==> config.mk <==
export PLATFORM = ihp-sg13g2
export DESIGN_NAME = pulse_seq_ctrl
export DESIGN_NICKNAME = d
export VERILOG_FILES = /design/src/rtl/pulse_seq_ctrl.sv
export SDC_FILE = /design/constraint.sdc
export NUM_CORES = 1
export LEC_CHECK = 0
export BUFFER_PORTS_ARGS = -buffer_cell sg13g2_buf_4
export CORE_ASPECT_RATIO = 1.2
export CORE_MARGIN = 18
export CORE_UTILIZATION = 56
export DETAILED_ROUTE_END_ITERATION = 8
export GPL_TIMING_DRIVEN = 0
export MAX_ROUTING_LAYER = Metal4
export PLACE_DENSITY = 0.88
export SETUP_SLACK_MARGIN = 0.05
export SLEW_MARGIN = 40
export SYNTH_ARGS = -nofsm -noshare
export SYNTH_HDL_FRONTEND = slang
export SYNTH_SLANG_ARGS = --single-unit
==> constraint.sdc <==
create_clock -name clk -period 3.5 [get_ports clk]
set_input_delay 0.7 -clock clk [delete_from_list [all_inputs] [get_ports clk]]
set_output_delay 0.7 -clock clk [all_outputs]
set_load 0.01 [all_outputs]
==> src/rtl/pulse_seq_ctrl.sv <==
// pulse_seq_ctrl: multi-channel transducer pulse sequencer.
// Each enabled channel runs TX -> DELAY -> ACQ -> HOLD with lengths latched at
// start; zero-length phases are skipped. ch_done/seq_done strobe in the cycle
// after a channel's final phase cycle, overlapping the next channel's first cycle.
// Optional macro PULSE_SEQ_LOOP_EN: repeat the sequence until abort or reset.
// state_dbg exposes the FSM state register for checkers.
module pulse_seq_ctrl #(
    parameter int NUM_CH = 4,
    parameter int CNT_W  = 14
) (
    input  logic                      clk,
    input  logic                      reset,
    input  logic                      start,
    input  logic                      abort,
    input  logic [NUM_CH-1:0]         ch_mask,
    input  logic [CNT_W-1:0]          tx_width,
    input  logic [CNT_W-1:0]          delay,
    input  logic [CNT_W-1:0]          win_len,
    input  logic [CNT_W-1:0]          holdoff,
    output logic                      busy,
    output logic                      tx_pulse,
    output logic                      acq_win,
    output logic [$clog2(NUM_CH)-1:0] ch_sel,
    output logic                      ch_done,
    output logic                      seq_done,
    output logic [2:0]                state_dbg
);

    localparam int CH_W = $clog2(NUM_CH);

    typedef enum logic [2:0] {
        IDLE  = 3'd0,
        TX    = 3'd1,
        DELAY = 3'd2,
        ACQ   = 3'd3,
        HOLD  = 3'd4
    } state_t;

    state_t             state, nxt_state, entry;
    logic [CNT_W-1:0]   cnt, nxt_cnt, cur_len;
    logic [CH_W-1:0]    nxt_ch;
    logic [CH_W:0]      found;
    logic               nxt_ch_done, nxt_seq_done, load_cfg;
    logic [NUM_CH-1:0]  mask_q;
    logic [CNT_W-1:0]   tx_q, dl_q, wl_q, hl_q;

    // First phase at or after position 'from' (1=TX..4=HOLD) with nonzero
    // length; IDLE means no phase remains for the current channel.
    function automatic state_t first_phase(input int from,
                                           input logic [CNT_W-1:0] t,
                                           input logic [CNT_W-1:0] d,
                                           input logic [CNT_W-1:0] w,
                                           input logic [CNT_W-1:0] h);
        state_t r;
        if (from <= 1 && t != '0)      r = TX;
        else if (from <= 2 && d != '0) r = DELAY;
        else if (from <= 3 && w != '0) r = ACQ;
        else if (from <= 4 && h != '0) r = HOLD;
        else                           r = IDLE;
        return r;
    endfunction

    // Lowest set mask bit above index 'after'; MSB of result is the found flag.
    function automatic logic [CH_W:0] find_ch(input logic [NUM_CH-1:0] m,
                                              input int after);
        logic [CH_W:0] r;
        r = '0;
        for (int k = NUM_CH - 1; k >= 0; k--) begin
            if (m[k] && k > after) r = {1'b1, CH_W'(k)};
        end
        return r;
    endfunction

    assign state_dbg = state;

    // Next-state, counter, channel and strobe decode.
    always_comb begin
        nxt_state    = state;
        nxt_cnt      = cnt;
        nxt_ch       = ch_sel;
        nxt_ch_done  = 1'b0;
        nxt_seq_done = 1'b0;
        load_cfg     = 1'b0;
        entry        = IDLE;
        found        = '0;
        case (state)
            TX:      cur_len = tx_q;
            DELAY:   cur_len = dl_q;
            ACQ:     cur_len = wl_q;
            HOLD:    cur_len = hl_q;
            default: cur_len = '0;
        endcase

        if (state == IDLE) begin
            if (start && ch_mask != '0) begin
                load_cfg = 1'b1;
                found    = find_ch(ch_mask, -1);
                nxt_ch   = found[CH_W-1:0];
                entry    = first_phase(1, tx_width, delay, win_len, holdoff);
                if (entry == IDLE) begin
                    // Every phase is zero length: the sequence completes at once.
                    nxt_ch_done  = 1'b1;
                    nxt_seq_done = 1'b1;
                    nxt_ch       = '0;
                    nxt_cnt      = '0;
                end else begin
                    nxt_state = entry;
                    nxt_cnt   = CNT_W'(1);
                end
            end
        end else if (cnt == cur_len) begin
            entry = first_phase(int'(state) + 1, tx_q, dl_q, wl_q, hl_q);
            if (entry != IDLE) begin
                nxt_state = entry;
                nxt_cnt   = CNT_W'(1);
            end else begin
                // Channel complete; every channel starts at the same first phase.
                nxt_ch_done = 1'b1;
                entry       = first_phase(1, tx_q, dl_q, wl_q, hl_q);
                found       = find_ch(mask_q, int'(ch_sel));
                if (found[CH_W]) begin
                    nxt_ch    = found[CH_W-1:0];
                    nxt_state = entry;
                    nxt_cnt   = CNT_W'(1);
                end else begin
                    nxt_seq_done = 1'b1;
`ifdef PULSE_SEQ_LOOP_EN
                    found     = find_ch(mask_q, -1);
                    nxt_ch    = found[CH_W-1:0];
                    nxt_state = entry;
                    nxt_cnt   = CNT_W'(1);
`else
                    nxt_state = IDLE;
                    nxt_cnt   = '0;
                    nxt_ch    = '0;
`endif
                end
            end
        end else begin
            nxt_cnt = cnt + 1'b1;
        end

        // Abort wins over everything except reset, including a same-cycle start.
        if (abort) begin
            nxt_state    = IDLE;
            nxt_cnt      = '0;
            nxt_ch       = '0;
            nxt_ch_done  = 1'b0;
            nxt_seq_done = 1'b0;
            load_cfg     = 1'b0;
        end
    end

    // State register and registered outputs decoded from the next state.
    always_ff @(posedge clk) begin
        if (!reset) begin
            state    <= IDLE;
            cnt      <= '0;
            ch_sel   <= '0;
            busy     <= 1'b0;
            tx_pulse <= 1'b0;
            acq_win  <= 1'b0;
            ch_done  <= 1'b0;
            seq_done <= 1'b0;
        end else begin
            state    <= nxt_state;
            cnt      <= nxt_cnt;
            ch_sel   <= nxt_ch;
            busy     <= (nxt_state != IDLE);
            tx_pulse <= (nxt_state == TX);
            acq_win  <= (nxt_state == ACQ);
            ch_done  <= nxt_ch_done;
            seq_done <= nxt_seq_done;
        end
    end

    // Configuration captured only on an accepted start.
    always_ff @(posedge clk) begin
        if (!reset) begin
            mask_q <= '0;
            tx_q   <= '0;
            dl_q   <= '0;
            wl_q   <= '0;
            hl_q   <= '0;
        end else if (load_cfg) begin
            mask_q <= ch_mask;
            tx_q   <= tx_width;
            dl_q   <= delay;
            wl_q   <= win_len;
            hl_q   <= holdoff;
        end
    end

endmodule

==> results.md, run 1 <==
* Failing checks: max-fanout violations
* CTS tree: done
* Final Max Slew Viols at 0
* CP Capture Type: register
* Area delta synth->final at 29.47%
* Seq cells post-synth at 83
* Final Hold Vio Count at 0
* Hold-fix buffers, CTS at 0
* Clk slew on worst S/H paths at roughly 0.030 ns
* Num CTS Buffers at 17
* H-tree levels at 4
* Post_cts resized at 0
* Top Usage Layer GRT: Metal2
* Bufs and invs on worst path at 6
* CP Launch Type: register
* Most common flop cell mapped by yosys: dfrbpq_1
* DR vias/cell at 6.426
* Post-CTS Setup Bufs at 0
* WL/cell at 26.92 um
* Antenna cell count at 0
* Post-synth top area share at 0.4391
* Cell taking the most area after synthesis: dfrbpq_1
* Fin Hold WS at around 0.32 ns
* Fmax at 0.4126 GHz
* CP Data Arrival Time at 2.59 ns
* VDD IR-drop max at between 3000 and 4000 uV
* Count of cell types in the netlist at 38
* CP max-delay cell: mux2_1
* DRC viols at 0
* Critical Path Source: state_dbg[0]$_SDFF_PN0_
* Metal4 usage at 0.02206
* Die width at 153.4 um
* Fill count at about 700
* Area of the multi-input gates at 0.004453 mm^2
* Status: finished with violations
* Remaining global-route overflow at 0
* CP top delay family: simple AND/OR/NAND/NOR gates
* Root buffer cell: buf_8
* Die footprint at 0.02713 mm^2
* Avg Synthesized Cell Area at about 15 um^2
* Pleak at ~370 nW
* Synth top area cells: dfrbpq_1 (44%), o21ai_1 (9.1%), a21oi_1 (8.2%)
* Final Wtd Congestion at slightly below 0.7
* Number of max-fanout violations in the final report at 1
* Top-count cell post-synth: o21ai_1
* Period utilization at 0.6925
* Synthesis Warnings at 1
* First-pass GRT wire length at about 35000 um
* Max Root-Sink Buffers at 2
* Iter 0 DRT Violations at around 510
* Nets at ~880
* Setup violators final at 0
* Share of cells above drive strength 1 at 0.1516
* RR Endpoint: busy$_SDFF_PN0_
* Via count at 5340
* Power Density at 233.3 mW/mm^2
* Initial Util at 0.5654
* Core Footprint at 0.01638 mm^2
* Syn Std Cell Area at between 0.009 and 0.01 mm^2
* CP Depth at 15
* Metal2 Use GR at 0.3263
* Total GRT Usage at 0.1589
* Worst Path Max Fanout at 8
* Max cap viols at 0
* Die Y-Extent at 176.9 um
* # clock sinks at 83
* Critical Path Sink: busy$_SDFF_PN0_
* Post-route ant nets at 0
* Post-Synthesis Cells at 610
* DPL Wire Length at 17850 um
* Drt first pass iters at 5
* CP Cell Sequence: buf_16 -> buf_16 -> buf_1 -> mux2_1 -> nand2_1 -> nand3_1 -> xor2_1 -> nor4_2 -> and4_1 -> buf_8 -> buf_16 -> buf_1 -> mux2_1 -> nand2_2 -> nand3b_1
* CP Data Required Time at about 3.7 ns
* Placed cell areas at ~0.011 mm^2
* Setup Skew at a little over 0.009 ns
* Fin Setup TNS at 0 ns
* Reg-to-reg startpoint: state_dbg[0]$_SDFF_PN0_
* Worst hold path class: register to register
* Synth cell count leaders: o21ai_1 (93), a21oi_1 (84), nand2_1 (84)
* Fin util at 0.7319
* Unrepaired setup endpoints after global routing: false
* IO buf count at 72
* Metal3 usage at 0.1359
* Worst path most repeated cell: buf_16
* Crit path time final at 2.424 ns
* Routed WL at 22370 um
* Seq/Total Area, Yosys at 0.4391
* Vias in the first global route at between 5000 and 6000
* Initial antenna violation count at 0
* Post-Layout Inst Area at ~0.012 mm^2
* I/O pin cnt at 74
* Worst r2r path cells at 15
* Worst reg-to-reg setup slack at 1.08 ns
* CP peak stage delay at 0.26 ns
* Clk Latency, worst-skew pair at about 0.30 ns
* Largest net degree at the start of global routing at 17
* Reg area at approximately 0.0041 mm^2
* Max-slew headroom at 0.8599
* Row count at 37
* Tapcells at 0
* Critical path class: register to register
* Worst Tran Pin Value at 0.3512 ns
* Pwr Total at between 0.002 and 0.003 W
## state kept, by name (all words and copies together) (netlist names), 2 cells and up
name and count:
dl_q 14, wl_q 14, tx_q 14, mask_q 3, cnt 14, hl_q 14, state_dbg 3, ch_sel 2
## routing by layer
layer | vias up | wire [um]
Metal1 | 2583 | -
Metal2 | 2404 | 12000
Metal3 | 353 | 7737
Metal4 | 0 | 2632
Metal5 | - | 0
## worst reg2reg max path, stage by stage (launching register included)
cell and delay [ns]:
dfrbpq_1 0.23, buf_16 0.11, buf_16 0.07, buf_1 0.20, mux2_1 0.22, nand2_1 0.05, nand3_1 0.14, xor2_1 0.14
nor4_2 0.17, and4_1 0.22, buf_8 0.09, buf_16 0.07, buf_1 0.17, mux2_1 0.26, nand2_2 0.08, nand3b_1 0.10
## layout make-up
cell class,instances,share of cell area
multi-input cells,459,0.3714
flip-flops and latches,83,0.3391
repair buffers,109,0.1096
clock buffers,17,0.06250
plain buffers,52,0.05448
tie cells,83,0.05024
inverters,15,0.006810
clock inverters,13,0.005902
## cells in the final DEF (no fill, tap or decap), drive strengths merged
| master | synthesis | routed |
|---|---|---|
| nor2b | 17 | 17 |
| inv | 15 | 28 |
| nand3b | 3 | 3 |
| and3 | 3 | 3 |
| xor2 | 10 | 10 |
| xnor2 | 5 | 5 |
| a22oi | 15 | 15 |
| a21o | 2 | 2 |
| nand3 | 14 | 14 |
| and4 | 5 | 5 |
| nand2 | 88 | 88 |
| and2 | 12 | 12 |
| nor2 | 28 | 28 |
| mux2 | 17 | 17 |
| or2 | 3 | 3 |
| a221oi | 4 | 4 |
| nand4 | 9 | 9 |
| a21oi | 86 | 86 |
| buf | 52 | 178 |
| nand2b | 2 | 2 |
| dfrbpq | 83 | 83 |
| tiehi | 1 | 83 |
| or3 | 1 | 1 |
| o21ai | 93 | 93 |
| nor4 | 29 | 29 |
| nor3 | 13 | 13 |
## how the worst min path moves through the flow
stage | slack (ns) | depth (start not counted) | endpoint | start
6_report | 0.32 | 2 | mask_q[1]$_SDFFE_PN0P_ | mask_q[1]$_SDFFE_PN0P_
5_1_grt | 0.34 | 2 | mask_q[1]$_SDFFE_PN0P_ | mask_q[1]$_SDFFE_PN0P_
4_1_cts | 0.32 | 2 | mask_q[1]$_SDFFE_PN0P_ | mask_q[1]$_SDFFE_PN0P_
3_5_place_dp | 0.31 | 2 | mask_q[1]$_SDFFE_PN0P_ | mask_q[1]$_SDFFE_PN0P_
3_3_place_gp | 0.30 | 2 | mask_q[1]$_SDFFE_PN0P_ | mask_q[1]$_SDFFE_PN0P_
2_1_floorplan | 0.28 | 2 | mask_q[1]$_SDFFE_PN0P_ | mask_q[1]$_SDFFE_PN0P_
## metrics by stage
| step | worst slack, ns | std cells |
|---|---|---|
| after floorplan | 1.706 | 692 |
| after CTS | 1.111 | 831 |
| after detailed placement | 1.099 | 801 |
| after global placement | 1.246 | 764 |
| final | 1.076 | 831 |
| after global routing | 0.9561 | 831 |
## kinds of logic (layout without fill, tap and decap cells)
| logic type | count (synthesis) | count (layout) | synth area share |
|---|---|---|---|
| muxes | 17 | 17 | 0.03331 |
| buffers and inverters | 67 | 206 | 0.07935 |
| AOI/OAI and AO/OA | 200 | 200 | 0.2031 |
| xor gates and xnor gates | 15 | 15 | 0.02351 |
| and+or+nand+nor | 227 | 227 | 0.2208 |
| other | 1 | 83 | 0.0007837 |
| DFF | 83 | 83 | 0.4391 |
## report_power, final
| group | internal [W] | switching, W |
|---|---|---|
| registers | 0.00135 | 0.0000325 |
| logic | 0.000183 | 0.000215 |
| clock network | 0.000695 | 0.000322 |
| total | 0.00223 | 0.000569 |
(Power assumes the default switching activity.)
==> inputs of run 2 (changes only) <==
Settings changed: CORE_UTILIZATION 56 to 53, PLACE_DENSITY 0.88 to 0.87.
Clock period 3.5 ns to 2.15 ns, I/O delays scaled along.
==> results.md, run 2 (synthesized netlist as in run 1, its figures left out) <==
* DPL Wire Length at 17710 um (-0.74%)
* CP Data Required Time at 2.32 ns (-1.35 ns)
* Remaining global-route overflow at 0 (unchanged)
* Routed WL at 22220 um (-0.68%)
* Worst Path Max Fanout at 8 (unchanged)
* Die footprint at 0.02833 mm^2 (+4.4%)
* Period utilization at 0.9338 (+0.2414)
* Final Hold Vio Count at 0 (unchanged)
* Max cap viols at 0 (unchanged)
* Unrepaired setup endpoints after global routing: true
* Max Root-Sink Buffers at 2 (unchanged)
* Setup violators final at 0 (unchanged)
* Die width at 156.7 um (+2.1%)
* Area delta synth->final at 31.27%
* Worst hold path class: input pin to register
* Worst r2r path cells at 15 (unchanged)
* Status: finished with violations
* Core Footprint at 0.01724 mm^2 (+5.2%)
* Max-slew headroom at 0.8515 (-0.008415)
* Root buffer cell: buf_8
* Via count at 5341 (+0.019%)
* CP Launch Type: register
* Placed cell areas at 0.01117 mm^2 (unchanged)
* Fin util at 0.7053 (-0.02668)
* Most common cell after layout, fill and taps aside: o21ai_1
* Vias in the first global route at 5073 (-1.8%)
* Iter 0 DRT Violations at 541 (+6.7%)
* Crit path time final at 2.008 ns (-0.4159 ns)
* Inst Count DP at 801 (unchanged)
* Final Wtd Congestion at 0.6813 (-1.4%)
* Post-Layout Inst Area at 0.01216 mm^2 (+1.4%)
* VDD IR-drop max at 7438 uV (+93%)
* Die Y-Extent at 180.8 um (+2.2%)
* Post-route ant nets at 0 (unchanged)
* Pwr Total at 0.004585 W (+64%)
* Antenna cell count at 0 (unchanged)
* Share of cells above drive strength 1 at 0.1716 (+0.02001)
* Initial antenna violation count at 0 (unchanged)
* WL/cell at 26.48 um (-1.6%)
* H-tree levels at 4 (unchanged)
* Critical Path Source: state_dbg[2]$_SDFF_PN0_
* CTS tree: done
* Reg-to-reg startpoint: state_dbg[2]$_SDFF_PN0_
* Number of max-fanout violations in the final report at 1 (unchanged)
* IO buf count at 72 (unchanged)
* Fmax at 0.4981 GHz (+21%)
* DRC viols at 0 (unchanged)
* Largest net degree at the start of global routing at 17 (unchanged)
* Critical path class: register to register
* Fin Setup TNS at 0 ns (unchanged)
* Failing checks: max-fanout violations
* Critical Path Sink: busy$_SDFF_PN0_
* Hold-fix buffers, CTS at 0 (unchanged)
* Total GRT Usage at 0.1481 (-0.01077)
* Tapcells at 0 (unchanged)
* Final non-filler cell total at 839 (+0.96%)
* Clk slew on worst S/H paths at 0.03 ns (about the same)
* Pleak at 415.3 nW (+13%)
* Drt first pass iters at 5 (unchanged)
* Initial Util at 0.5373 (-0.02809)
* I/O pin cnt at 74 (unchanged)
* CP Data Arrival Time at 2.18 ns (-0.41 ns)
* Power Density at 377.2 mW/mm^2 (+62%)
* DR vias/cell at 6.366 (-0.93%)
* # clock sinks at 83 (unchanged)
* Num CTS Buffers at 17 (unchanged)
* RR Endpoint: busy$_SDFF_PN0_
* Most frequent cells in the layout: o21ai_1 (93), nand2_1 (84), a21oi_1 (84)
* Clk Latency, worst-skew pair at 0.30 ns (about the same)
* CP Capture Type: register
* Nets at 892 (+0.90%)
* First-pass GRT wire length at 34500 um (-0.33%)
* Final Max Slew Viols at 0 (unchanged)
* Worst reg-to-reg setup slack at 0.14 ns (-0.93 ns)
* Row count at 38 (+2.7%)
* Setup Skew at 0.008883 ns (-0.0002268 ns)
* Worst Tran Pin Value at 0.3723 ns (+0.02110 ns)
-- run 2: cell count changes in the layout (fill, tap and decap cells not counted) --
cell	previous run	this run
buf_2	6	9
buf_8	8	11
buf_4	77	82
dfrbpq_2	0	3
mux2_2	0	1
dfrbpq_1	83	80
mux2_1	17	16
nor2b_2	1	4
nor2b_1	16	13
buf_1	68	65
-- run 2: what timing repair did --
| action | CTS | global route |
|---|---|---|
| setup buffers | 1 | 7 |
| pin swaps | 2 | 8 |
| setup endpoints to repair | 27 | 25 |
| gates resized for setup | 15 | 13 |
-- run 2: report_power, final --
| part | switching [W] | total (W) | internal (W) |
|---|---|---|---|
| registers | 0.0000523 | 0.00225 | 0.00220 |
| logic | 0.000353 | 0.000679 | 0.000326 |
| clock network | 0.000523 | 0.00165 | 0.00113 |
-- run 2: routing by layer --
metal,up-vias,track usage,routed length (um)
Metal1,2602,-,-
Metal2,2405,0.2925,12000
Metal3,334,0.1356,7758
Metal4,0,0.01940,2458
Metal5,-,-,0
-- run 2: worst min-delay path by stage --
stage	to	depth (start not counted)	slack [ns]	from
floorplan	mask_q[1]$_SDFFE_PN0P_	2	0.28	mask_q[1]$_SDFFE_PN0P_
global placement	cnt[8]$_SDFFE_PP0P_	2	0.30	cnt[8]$_SDFFE_PP0P_
detailed placement	cnt[8]$_SDFFE_PP0P_	2	0.30	cnt[8]$_SDFFE_PP0P_
CTS	hl_q[6]$_SDFFE_PN0P_	3	0.28	holdoff[6]
global route	dl_q[12]$_SDFFE_PN0P_	3	0.28	delay[12]
finish	hl_q[6]$_SDFFE_PN0P_	3	0.30	holdoff[6]
-- run 2: layout make-up --
cell class,count,area (um^2)
Sequential cell,83,4072
Clock inverter,13,70.76
Inverter,15,81.65
Timing Repair Buffer,117,1435
Fill cell,764,5080
Buffer,52,680.4
Tie cell,83,602.4
Multi-Input combinational cell,459,4465
Clock buffer,17,749.3
-- run 2: worst max-delay path, cell delays in order, from the launching register on --
cell,delay [ns]
dfrbpq_2,0.20
buf_8,0.08
buf_4,0.09
nor2b_2,0.05
buf_4,0.11
a22oi_1,0.08
o21ai_1,0.19
xor2_1,0.12
nor4_2,0.16
and4_1,0.20
buf_8,0.09
buf_16,0.07
buf_8,0.08
mux2_2,0.20
nand2_2,0.06
nand3b_1,0.09
-- run 2: through the flow --
stage | setup WS (ns) | hold WS (ns)
after detailed placement | -0.2198 | 0.3030
after floorplan | 0.4439 | 0.2830
after CTS | 0.05528 | 0.2807
final | 0.1423 | 0.3021
after global placement | 0.1513 | 0.2956
after global routing | 0.03333 | 0.2828
